--- src/rtl/tetris.sv ---
// rtl/tetris.sv - shared opcode set for the plate and its opcode sources
package tetris;

  typedef enum logic [2:0] {
    eNop       = 3'd0,
    eNew       = 3'd1,
    eMoveDown  = 3'd2,
    eMoveLeft  = 3'd3,
    eMoveRight = 3'd4,
    eRotate    = 3'd5,
    eCommit    = 3'd6,
    eCheck     = 3'd7
  } opcode_e;

endpackage

--- src/rtl/game_sequencer.sv ---
// rtl/game_sequencer.sv - turns buttons and gravity into plate opcodes, runs the landing chain, keeps score
module game_sequencer
  import tetris::*;
#(
  parameter int gravity_period_p = 25_000_000,
  parameter int score_width_p    = 16
) (
  input  logic                     clk_i,
  input  logic                     reset_i,
  input  logic                     start_i,
  input  logic                     left_i,
  input  logic                     right_i,
  input  logic                     rotate_i,
  input  logic                     drop_i,
  output opcode_e                  opcode_o,
  output logic                     opcode_v_o,
  input  logic                     ready_i,
  input  logic                     done_i,
  output logic                     yumi_o,
  input  logic                     block_cannot_move_down_i,
  input  logic                     lose_i,
  input  logic [2:0]               line_elimination_i,
  input  logic                     line_elimination_v_i,
  output logic                     playing_o,
  output logic                     game_over_o,
  output logic [score_width_p-1:0] score_o,
  output logic [score_width_p-1:0] lines_o
);

  localparam int cnt_w = (gravity_period_p > 2) ? $clog2(gravity_period_p) : 1;

  typedef enum logic [2:0] {eIdle, eDecide, eIssue, eWait, eOver} state_e;

  state_e                   r_state;
  opcode_e                  r_opcode;
  logic                     r_opcode_v;
  logic                     r_left, r_right, r_rot, r_drop, r_tick;
  logic [cnt_w-1:0]         r_cnt;
  logic [score_width_p-1:0] r_score, r_lines;

  logic                     w_running, w_wrap, w_start;
  logic                     w_sel;
  opcode_e                  w_sel_op;
  logic                     w_clr_left, w_clr_right, w_clr_rot, w_clr_drop, w_clr_tick;
  logic [2:0]               w_lines_n;
  logic [3:0]               w_pts;
  logic [score_width_p:0]   w_line_sum, w_score_sum;

  assign w_running = (r_state == eDecide) || (r_state == eIssue) || (r_state == eWait);
  assign w_wrap    = w_running && (r_cnt == cnt_w'(gravity_period_p - 1));
  assign w_start   = (r_state == eIdle) && start_i;

  // One source per eDecide cycle; drop outranks gravity so a hard drop is never interleaved.
  always_comb begin
    w_sel       = 1'b0;
    w_sel_op    = eNop;
    w_clr_left  = 1'b0;
    w_clr_right = 1'b0;
    w_clr_rot   = 1'b0;
    w_clr_drop  = 1'b0;
    w_clr_tick  = 1'b0;
    if (r_state == eDecide) begin
      if (r_drop) begin
        w_sel      = 1'b1;
        w_sel_op   = block_cannot_move_down_i ? eCommit : eMoveDown;
        w_clr_drop = block_cannot_move_down_i;
      end else if (r_tick) begin
        w_sel      = 1'b1;
        w_sel_op   = block_cannot_move_down_i ? eCommit : eMoveDown;
        w_clr_tick = 1'b1;
      end else if (r_rot) begin
        w_sel     = 1'b1;
        w_sel_op  = eRotate;
        w_clr_rot = 1'b1;
      end else if (r_left) begin
        w_sel      = 1'b1;
        w_sel_op   = eMoveLeft;
        w_clr_left = 1'b1;
      end else if (r_right) begin
        w_sel       = 1'b1;
        w_sel_op    = eMoveRight;
        w_clr_right = 1'b1;
      end
    end
  end

  assign w_lines_n = (line_elimination_i <= 3'd4) ? line_elimination_i : 3'd0;

  always_comb begin
    w_pts = 4'd0;
    case (line_elimination_i)
      3'd1:    w_pts = 4'd1;
      3'd2:    w_pts = 4'd3;
      3'd3:    w_pts = 4'd5;
      3'd4:    w_pts = 4'd8;
      default: w_pts = 4'd0;
    endcase
  end

  assign w_line_sum  = {1'b0, r_lines} + (score_width_p + 1)'(w_lines_n);
  assign w_score_sum = {1'b0, r_score} + (score_width_p + 1)'(w_pts);

  always_ff @(posedge clk_i) begin
    if (reset_i) begin
      r_state    <= eIdle;
      r_opcode   <= eNop;
      r_opcode_v <= 1'b0;
      r_left     <= 1'b0;
      r_right    <= 1'b0;
      r_rot      <= 1'b0;
      r_drop     <= 1'b0;
      r_tick     <= 1'b0;
      r_cnt      <= '0;
      r_score    <= '0;
      r_lines    <= '0;
    end else begin
      // A pulse landing on the cycle its bit is consumed re-arms it.
      r_left  <= (r_left  & ~w_clr_left)  | (left_i   & w_running);
      r_right <= (r_right & ~w_clr_right) | (right_i  & w_running);
      r_rot   <= (r_rot   & ~w_clr_rot)   | (rotate_i & w_running);
      r_drop  <= (r_drop  & ~w_clr_drop)  | (drop_i   & w_running);
      r_tick  <= (r_tick  & ~w_clr_tick)  | w_wrap;
      if (w_running) r_cnt <= w_wrap ? '0 : r_cnt + 1'b1;

      if (w_start) begin
        r_score <= '0;
        r_lines <= '0;
      end else if (line_elimination_v_i) begin
        r_lines <= w_line_sum[score_width_p]  ? '1 : w_line_sum[score_width_p-1:0];
        r_score <= w_score_sum[score_width_p] ? '1 : w_score_sum[score_width_p-1:0];
      end

      case (r_state)
        eIdle: begin
          if (start_i) begin
            r_opcode   <= eNew;
            r_opcode_v <= 1'b1;
            r_cnt      <= '0;
            r_left     <= 1'b0;
            r_right    <= 1'b0;
            r_rot      <= 1'b0;
            r_drop     <= 1'b0;
            r_tick     <= 1'b0;
            r_state    <= eIssue;
          end
        end
        eDecide: begin
          if (w_sel) begin
            r_opcode   <= w_sel_op;
            r_opcode_v <= 1'b1;
            r_state    <= eIssue;
          end
        end
        eIssue: begin
          if (ready_i) begin
            r_opcode_v <= 1'b0;
            r_state    <= eWait;
          end
        end
        eWait: begin
          if (lose_i) begin
            r_opcode <= eNop;
            r_state  <= eOver;
          end else if (done_i) begin
            case (r_opcode)
              eCommit: begin
                r_opcode   <= eCheck;
                r_opcode_v <= 1'b1;
                r_state    <= eIssue;
              end
              eCheck: begin
                r_opcode   <= eNew;
                r_opcode_v <= 1'b1;
                r_state    <= eIssue;
              end
              default: r_state <= eDecide;
            endcase
          end
        end
        eOver:   r_state <= eOver;
        default: r_state <= eIdle;
      endcase
    end
  end

  assign opcode_o    = r_opcode;
  assign opcode_v_o  = r_opcode_v;
  assign yumi_o      = (r_state == eWait) && done_i;
  assign playing_o   = w_running;
  assign game_over_o = (r_state == eOver);
  assign score_o     = r_score;
  assign lines_o     = r_lines;

endmodule

--- config.mk ---
export PLATFORM = asap7
export DESIGN_NAME = game_sequencer
export DESIGN_NICKNAME = d
export VERILOG_FILES = /design/src/rtl/tetris.sv /design/src/rtl/game_sequencer.sv
export SDC_FILE = /design/constraint.sdc
export NUM_CORES = 1
export LEC_CHECK = 0
export BUFFER_PORTS_ARGS = -buffer_cell BUFx2_ASAP7_75t_R
export CORE_MARGIN = 1
export CORE_UTILIZATION = 25
export CORNER = BC
export CTS_CLUSTER_SIZE = 30
export DETAILED_ROUTE_END_ITERATION = 12
export PLACE_DENSITY_LB_ADDON = 0.15
export SYNTH_ARGS = -nofsm -noshare
export SYNTH_HDL_FRONTEND = slang
export SYNTH_SLANG_ARGS = --single-unit
--- constraint.sdc ---
# times in ps, capacitances in fF
create_clock -name clk_i -period 820 [get_ports clk_i]
set_input_delay 82 -clock clk_i [delete_from_list [all_inputs] [get_ports clk_i]]
set_output_delay 82 -clock clk_i [all_outputs]
set_load 2 [all_outputs]
==> results of run 1 <==
registers in the layout, indices dropped and copies added, names as in the netlist:
name        count
r_state         3
r_right         1
score_o        16
opcode_v_o      1
r_left          1
r_drop          1
r_tick          1
lines_o        16
r_cnt          25
opcode_o        3
r_rot           1
final timing paths:
path                                 start                       end  slack (ps)  depth (start not counted)
hold reg to reg   lines_o[15]$_SDFFE_PP0P_  lines_o[15]$_SDFFE_PP0P_          40                          1
setup / recovery     line_elimination_i[2]   score_o[3]$_SDFFE_PP0P_         498                         11
setup reg to reg   r_state[2]$_SDFFE_PP0P_      r_cnt[18]$_SDFF_PP0_         506                          6
hold / removal    lines_o[15]$_SDFFE_PP0P_  lines_o[15]$_SDFFE_PP0P_          40                          1
metrics by stage:
| stage | hold slack, ps | worst slack [ps] | cells | total power (W) | utilization [%] |
|---|---|---|---|---|---|
| final | 40.24 | 497.6 | 602 | 0.0003346 | 28.99 |
| after global routing | 41.52 | 491.8 | 602 | 0.0003460 | 28.99 |
| after CTS | 40.70 | 501.5 | 602 | 0.0003387 | 28.99 |
| after detailed placement | 40.47 | 444.2 | 586 | 0.0002277 | 28.01 |
| after global placement | 40.37 | 450.6 | 585 | 0.0002264 | 27.90 |
| after floorplan | 39.10 | 472.8 | 443 | 0.0002150 | - |
cell usage in the layout, fill, tap and decap left out, types with 15 or more instances in the layout:
cell,Yosys,final
XNOR2x2,18,18
BUFx2,18,55
OA21x2,32,32
AND3x1,32,32
DFFHQNx1,69,69
INVx1,52,52
NAND2x1,15,15
NOR2x1,18,18
OR4x1,22,22
AO21x1,15,15
AND2x2,21,21
OR3x1,37,37
per-layer routing:
layer	vias to the layer above	GRT usage, %
M2	2113	11.16
M6	0	0
M4	28	2.027
M1	1604	-
M5	0	1.277
M3	133	9.032
M7	-	0
kinds of logic (layout without fill, tap and decap cells):
logic type      count (synthesis)  in the layout  share of synthesized area (%)
xor+xnor                       31             31                          8.795
simple gates                  181            181                          30.36
compound gates                 85             85                          17.02
buf+inv                        73            122                          6.913
flops                          69             69                          35.59
fa+ha+maj                       4              4                          1.315
area by class of cell:
class,instances,share of cell area [%]
Inverter,52,3.533
Tap cell,110,4.982
Clock inverter,1,0.1132
Sequential cell,69,31.25
Clock buffer,15,3.238
Multi-Input combinational cell,301,50.48
Timing Repair Buffer,54,6.409
critical path, cell delays in order:
cell     delay [ps]
BUFx2            20
INVx1            21
NAND2x1          18
OR2x2            23
FAx1             20
INVx1            18
OR3x1            30
NAND3x1          24
AND2x2           23
AND4x1           50
OA21x2           27
power by group:
| part | internal (W) | total (W) | leakage (nW) | switching [W] |
|---|---|---|---|---|
| clock | 0.0000653 | 0.000113 | 1.82 | 0.0000473 |
| combinational | 0.0000339 | 0.0000733 | 27.7 | 0.0000394 |
| sequential | 0.000139 | 0.000149 | 11.3 | 0.00000945 |
==> flow_summary.toml, run 1 <==
[clock_network]
cts_made_buffers = 9
postCtsResizedCells = 0
cts_root_buffer = "BUFx4"
ctsHoldBuffers = 0
cts_tree = "done"
clk_pin_slew_ps = 18
cts_setup_buffers = 0
cts_buffer_depth = 2
clk_latency_ps = 48
clock-sinks = 69
h-tree-depth = 3

[grt]
grt_pass1_vias = 3597
grt_remaining_overflow = 0
grt_max_degree = 25
grt_use_total_pct = 4.792
grt_pass1_wl_um = 1764

[detailed_routing]
drcViolationCount = 0
wl_per_cell_um = 1.855
drt-m2-wl_um = 495
dr.pass1.iters = 2
wl_m4_um = 77
wl_m3_um = 510
drt.antenna.violating_nets = 0
routed.top_layer = "M5"
vias_per_cell = 6.442
first_iter_violations = 66
wl_um = 1117
dr_total_vias = 3878

[placement]
dp_hpwl_um = 826.2
place_congestion = 0.5377
portBuffers = 53
placed_area_um2 = 62.23

[logic_synthesis]
synth_top_area_share_pct = 35.59
ys.flop_type = "DFFHQNx1"
synthCells = 443
ys_types = 32
ys_ff_latch = 69
synth_seq_area_share_pct = 35.59
synth_area_leaders = "DFFHQNx1 (36%), OA21x2 (5.8%), OR3x1 (5.7%)"
synth_area_leader_cell = "DFFHQNx1"
synth_fp_nets = 461
synth.most_common_cell = "DFFHQNx1"
ys_warn_count = 1
syn_avg_cell_area_um2 = 0.1276
syn_area_um2 = 56.53
async_flop_share_pct = 0
synth.cells.most_frequent = "DFFHQNx1 (69), INVx1 (52), OR3x1 (37), AND3x1 (32), OA21x2 (32)"

[cells_and_area]
fin_nets = 505
synthToLayoutAreaGrowth_pct = 13.90
diodes = 0
finalInstanceArea_um2 = 64.39
fillCellCount = 1044
regArea_um2 = 20.12
drive_gt1_share_pct = 36.99
multiInputGateArea_um2 = 32.50

[hold_path]
hold_class = "flip-flop to flip-flop"

[timing]
final.setup.tns_ps = 0
finalHoldViolCount = 0
rsz0062_at_grt = "false"
max_freq_mhz = 3102
fin_skew_ps = 3.405
period_share_pct = 39.31
worst_pin_slew_ps = 122.9
drv_slew = 0
relSlewSlack_pct = 61.59
period_needed_ps = 322.4
setup_violations = 0

[floorplanning]
core_area_um2 = 222.1
ioPinCount = 54
die_area_um2 = 290.2
start_util_pct = 25.45
fp-row-count = 55
die_w_um = 17.04
dieHeight_um = 17.04

[critical_path]
worst_ep_required_time_ps = 858
arrival_ps = 360
critPathMaxFanout = 13
worstSetupPathType = "input port to flip-flop"
cp-start-kind = "input port"
worstSetupEndpointType = "flip-flop"

[power]
powerDensity_mw_per_mm2 = 5196
peakVddDrop_v = 0.001253
leakagePower_nw = 40.84

[flow_run]
maxCapViolCount = 0

[status]
outcome = "finished, final reports clean"
Power figures use the tool's default switching activity.
==> inputs of run 2 (changes only) <==
==> constraint.sdc (replaced) <==
# times in ps, capacitances in fF
create_clock -name clk_i -period 300 [get_ports clk_i]
set_input_delay 30 -clock clk_i [delete_from_list [all_inputs] [get_ports clk_i]]
set_output_delay 30 -clock clk_i [all_outputs]
set_load 2 [all_outputs]
==> run 2 against run 1 <==
Final cell count increased by 1.5%. Critical path depth fell by 5. Flip-flop and latch count unchanged. Clock power up 110%. Largest power group unchanged. Routed wire length up 0.63%. Setup slack got worse by 460 ps. Final area rose by 0.14%. Sequential share of layout area about the same. Global-route usage rose by 0.11 points. Count of clock-buffer cells in the layout decreased by 2. Core utilization hardly changed. First-iteration DRC count down 11%.
==> flow_summary.toml, run 2 (synthesized netlist as in run 1, its figures left out) <==
[status]
outcome = "finished, final reports clean"

[timing]
final.setup.tns_ps = 0
period_needed_ps = 261.7
drv_slew = 0
period_share_pct = 87.22
worst_pin_slew_ps = 87.83
finalHoldViolCount = 0
max_freq_mhz = 3822
setup_violations = 0
fin_skew_ps = 3.062
rsz0062_at_grt = "false"
relSlewSlack_pct = 72.55

[critical_path]
path_delay_family = "simple AND/OR/NAND/NOR gates"
slowest_delay_ps = 61
cp_cell_sequence = "OR4x1 -> OR4x1 -> OR5x1 -> OR2x2 -> XOR2x2 -> AND2x2"
worst_ep_required_time_ps = 339
crit_top_cell = "OR4x1"
arrival_ps = 301
crit_buf_inv = 0
worstSetupEndpointType = "flip-flop"
critPathMaxFanout = 12
cp-start-kind = "flip-flop"
worstSetupPathType = "flip-flop to flip-flop"
crit_path_top_delay_cell = "OR5x1"

[detailed_routing]
wl_m3_um = 521
dr.pass1.iters = 3
first_iter_violations = 59
drt.antenna.violating_nets = 0
vias_per_cell = 6.473
drcViolationCount = 0
wl_m4_um = 70
drt-m2-wl_um = 497
wl_um = 1124
dr_total_vias = 3955
wl_per_cell_um = 1.840

[power]
leakagePower_nw = 40.87
powerDensity_mw_per_mm2 = 13110
peakVddDrop_v = 0.003126
switchingPower_w = 0.0002570
power_w = 0.0008452
swShare_pct = 30.41
pwr-share-comb_pct = 24.6
clkPwrFrac_pct = 27.8
seqPwrFrac_pct = 47.6
internal_power_w = 0.0005881

[floorplanning]
fp-row-count = 55
dieHeight_um = 17.04
die_area_um2 = 290.2
start_util_pct = 25.45
die_w_um = 17.04
ioPinCount = 54
core_area_um2 = 222.1

[cells_and_area]
mostFrequentLayoutCell = "DFFHQNx1"
drive_gt1_share_pct = 38.12
fin_nets = 516
fillCellCount = 1039
regMostFlops = "r_cnt"
synthToLayoutAreaGrowth_pct = 14.06
multiInputGateArea_um2 = 32.50
diodes = 0
largest_reg_flops = 25
final_cell_mix = "DFFHQNx1 (69), BUFx2 (57), INVx1 (52)"
finalInstanceArea_um2 = 64.47
regArea_um2 = 20.12

[clock_network]
h-tree-depth = 3
clock-sinks = 69
cts_tree = "done"
clk_pin_slew_ps = 17
cts_buffer_depth = 2
clk_latency_ps = 47
cts_made_buffers = 9
cts_root_buffer = "BUFx4"
cts_setup_buffers = 0

[hold_path]
hold_class = "input port to flip-flop"

[placement]
placed_area_um2 = 62.84
portBuffers = 53
place_congestion = 0.5297
dp_hpwl_um = 839.8

[grt]
grt_use_total_pct = 4.901
grt_pass1_wl_um = 1792
grt_pass1_vias = 3708
grt_remaining_overflow = 0
grt_max_degree = 22

[flow_run]
maxCapViolCount = 0
==> run 2: changes by cell type in the layout (fill, tap and decap cells not counted), sizes merged <==
cell | before | now
BUF | 69 | 78
==> run 2: path summary, 6_finish.rpt <==
kind	start	to	cells past startpoint	slack [ps]
max reg2reg	r_cnt[2]$_SDFF_PP0_	r_cnt[18]$_SDFF_PP0_	6	38
min	block_cannot_move_down_i	r_drop$_SDFF_PP0_	3	4
min reg2reg	lines_o[15]$_SDFFE_PP0P_	lines_o[15]$_SDFFE_PP0P_	1	41
max	r_cnt[2]$_SDFF_PP0_	r_cnt[18]$_SDFF_PP0_	6	38
==> run 2: layer usage <==
metal | share of wire, % | track usage [%]
M3 | 46 | 9.116
M2 | 44 | 11.44
M7 | 0 | 0
M5 | 3.1 | 1.447
M6 | 0 | 0
M4 | 6.2 | 2.068
==> run 2: area by class of cell <==
class / instances / area share [%]
clock buffers: 13 / 2.194
clock inverters: 1 / 0.1131
inverters: 52 / 3.528
multi-input cells: 301 / 50.41
flip-flops and latches: 69 / 31.21
well taps: 110 / 4.975
repair buffers: 65 / 7.576
==> run 2: per-stage QoR <==
step	instances	hold WS, ps	setup slack, ps	utilization [%]
detailed placement	595	40.83	4.677	28.29
CTS	611	2.234	38.70	29.03
global placement	595	40.52	9.645	28.29
global route	611	1.970	32.07	29.03
finish	611	4.195	38.33	29.03
floorplan	443	35.17	4.755	-
==> run 2: repair_timing <==
| action | 4_1_cts | 5_1_grt |
|---|---|---|
| setup endpoints to repair | 0 | 0 |
| endpoints found under the hold margin | 3 | 0 |
| resized for setup | 0 | 0 |
| hold buffers | 2 | 0 |
==> run 2: tightest hold or removal path, delay by kind of cell <==
kind	cells	cell delay, ps
AOI/OAI and AO/OA	2	21
buffers and inverters	1	12
==> run 2: power by group through the flow <==
stage          sequential (W)  combinational [W]  clock [W]
6_report             0.000402           0.000208   0.000235
5_1_grt              0.000404           0.000220   0.000253
4_1_cts              0.000402           0.000210   0.000243
3_5_place_dp         0.000415           0.000209          0
3_3_place_gp         0.000415           0.000210          0
2_1_floorplan        0.000412           0.000176          0
==> inputs of run 3 (changes only) <==
--- a/config.mk
+++ b/config.mk
@@ -5,10 +5,12 @@
 export SDC_FILE = /design/constraint.sdc
 export NUM_CORES = 1
 export LEC_CHECK = 0
+export ABC_AREA = 1
 export BUFFER_PORTS_ARGS = -buffer_cell BUFx2_ASAP7_75t_R
 export CORE_MARGIN = 1
 export CORE_UTILIZATION = 25
 export CORNER = BC
+export CTS_BUF_LIST = BUFx8_ASAP7_75t_R
 export CTS_CLUSTER_SIZE = 30
 export DETAILED_ROUTE_END_ITERATION = 12
 export PLACE_DENSITY_LB_ADDON = 0.15
==> run 3 against run 2 <==
Final cell count rose by 15%. Sequential power up 7.2%. Combinational power grew 52%. Die area increased by 12%. Core utilization is 0.18 points lower.
==> flow_summary.toml, run 3 <==
[status]
outcome = "finished, final reports clean"

[hold_path]
hold_class = "input port to flip-flop"
holdCritStartpoint = "reset_i"
hold_depth = 2

[critical_path]
worstSetupPathType = "flip-flop to flip-flop"
crit_path_top_delay_cell = "DFFHQNx1"
slowest_delay_ps = 54
critPathMaxFanout = 14
crit_start = "r_state[2]$_SDFFE_PP0P_"
cp_cell_sequence = "INVx3 -> AO21x2 -> INVx2 -> AND3x4 -> NAND2x2 -> NAND2x2 -> INVx4 -> AND3x2"
r2r_start = "r_state[2]$_SDFFE_PP0P_"
arrival_ps = 275
worst_ep_required_time_ps = 334
path_depth = 8
path_delay_family = "simple AND/OR/NAND/NOR gates"
crit_buf_inv = 3
cp-start-kind = "flip-flop"
r2r_cells = 8
crit_top_cell = "NAND2x2"
worstSetupEndpointType = "flip-flop"

[logic_synthesis]
synth.cells.most_frequent = "INVx1 (94), DFFHQNx1 (69), NOR2x1 (54), AND3x1 (40), NAND2x1 (38)"
synth_fp_nets = 549
async_flop_share_pct = 0
synth_area_leaders = "DFFHQNx1 (31%), NOR2x1 (7.4%), INVx1 (6.4%)"
syn_area_um2 = 63.96
synth.most_common_cell = "INVx1"
ys_warn_count = 1
synth_seq_area_share_pct = 31.46
synthCells = 531
synth-xor-area-share_pct = 5.516
ys_ff_latch = 69
synth_area_leader_cell = "DFFHQNx1"
synth_top_area_share_pct = 31.46
synth_compound_area_share_pct = 17.05
synth_comb_area_leader = "simple AND/OR/NAND/NOR gates"
synth-simple-area-share_pct = 35.38
syn_avg_cell_area_um2 = 0.1205
ys_types = 37
synthAdderAreaFrac_pct = 0.9574
ys.flop_type = "DFFHQNx1"

[cells_and_area]
drive_gt1_share_pct = 28.28
finalInstanceArea_um2 = 71.95
largest_reg_flops = 25
fillCellCount = 1195
final_cell_mix = "INVx1 (96), DFFHQNx1 (69), NOR2x1 (54)"
regArea_um2 = 20.12
mostFrequentLayoutCell = "INVx1"
regMostFlops = "r_cnt"
multiInputGateArea_um2 = 37.67
diodes = 0
fin_nets = 602
synthToLayoutAreaGrowth_pct = 12.49

[grt]
grt_remaining_overflow = 0
grt_use_total_pct = 4.948
grt_pass1_wl_um = 2075
grt_max_degree = 17
grt_pass1_vias = 4189

[timing]
period_share_pct = 80.45
rsz0062_at_grt = "false"
max_freq_mhz = 4143
setup_violations = 0
period_needed_ps = 241.3
fin_skew_ps = 2.747
drv_slew = 0
holdWs_ps = 6.431
final.setup.tns_ps = 0
finalHoldViolCount = 0
worst_pin_slew_ps = 77.86
relSlewSlack_pct = 75.67

[detailed_routing]
wl_um = 1271
vias_per_cell = 6.119
drcViolationCount = 0
dr_total_vias = 4302
first_iter_violations = 66
drt.antenna.violating_nets = 0
dr.pass1.iters = 2
wl_per_cell_um = 1.808

[placement]
place_congestion = 0.5432
dp_hpwl_um = 989.2
portBuffers = 53
placed_area_um2 = 70.12

[floorplanning]
fp-row-count = 58
core_area_um2 = 249.5
die_area_um2 = 323.8
start_util_pct = 25.64
dieHeight_um = 18.00
ioPinCount = 54
die_w_um = 18.00

[clock_network]
clk_latency_ps = 41
h-tree-depth = 3
clk_pin_slew_ps = 12
cts_setup_buffers = 0
cts_made_buffers = 9
cts_root_buffer = "BUFx8"
ctsHoldBuffers = 0
cts_buffer_depth = 2
postCtsResizedCells = 0
clock-sinks = 69
cts_tree = "done"

[power]
powerDensity_mw_per_mm2 = 14140
power_w = 0.001017
leakagePower_nw = 43.13
peakVddDrop_v = 0.005550

[flow_run]
maxCapViolCount = 0
-- run 3: cell count changes after synthesis, moves of 11 or more --
cell and change:
XNOR2x2 -17, INVx1 +42, NAND2x1 +23, OR3x1 -35, NOR2x1 +36, OR4x1 -11
AOI21x1 +25, OA21x2 -12
-- run 3: logic make-up (layout without fill, tap and decap cells) --
group | Yosys count | in the layout
simple gates | 224 | 224
fa+ha+maj | 3 | 3
buf+inv | 118 | 174
flops | 69 | 69
compound gates | 95 | 95
xor+xnor | 22 | 22
-- run 3: per-stage QoR --
stage,instances,worst slack (ps),utilization (%)
floorplan,531,74.03,-
global placement,689,41.47,28.11
detailed placement,689,39.80,28.11
CTS,703,59.24,28.84
global route,703,49.44,28.84
finish,703,58.65,28.84
-- run 3: per-layer routing --
layer,GRT usage (%),up-vias,part of all wire [%],wire (um)
M2,11.61,2336,45,568
M1,-,1813,-,-
M3,9.264,123,46,591
M4,1.837,30,5.9,75
M5,1.561,0,2.8,35
M6,0,0,0,0
M7,0,-,0,0
-- run 3: final timing paths --
path                              endpoint  slack (ps)
hold reg to reg   lines_o[15]$_SDFFE_PP0P_          40
setup reg to reg      r_cnt[12]$_SDFF_PP0_          59
setup / recovery      r_cnt[12]$_SDFF_PP0_          59
hold / removal     r_state[1]$_SDFFE_PP0P_           6
-- run 3: area by class of cell --
class / count / area share [%]
clock buffers: 9 / 2.188
inverters: 102 / 6.444
multi-input cells: 344 / 52.36
repair buffers: 58 / 5.978
well taps: 116 / 4.701
flip-flops and latches: 69 / 27.96
clock inverters: 5 / 0.3647
-- run 3: where the power goes --
| group | switching [W] | leakage, nW | total [W] | internal, W |
|---|---|---|---|---|
| logic | 0.000193 | 30.3 | 0.000317 | 0.000123 |
| registers | 0.0000336 | 11.3 | 0.000431 | 0.000398 |
| clock network | 0.000129 | 1.50 | 0.000269 | 0.000140 |
| total | 0.000356 | 43.1 | 0.00102 | 0.000661 |
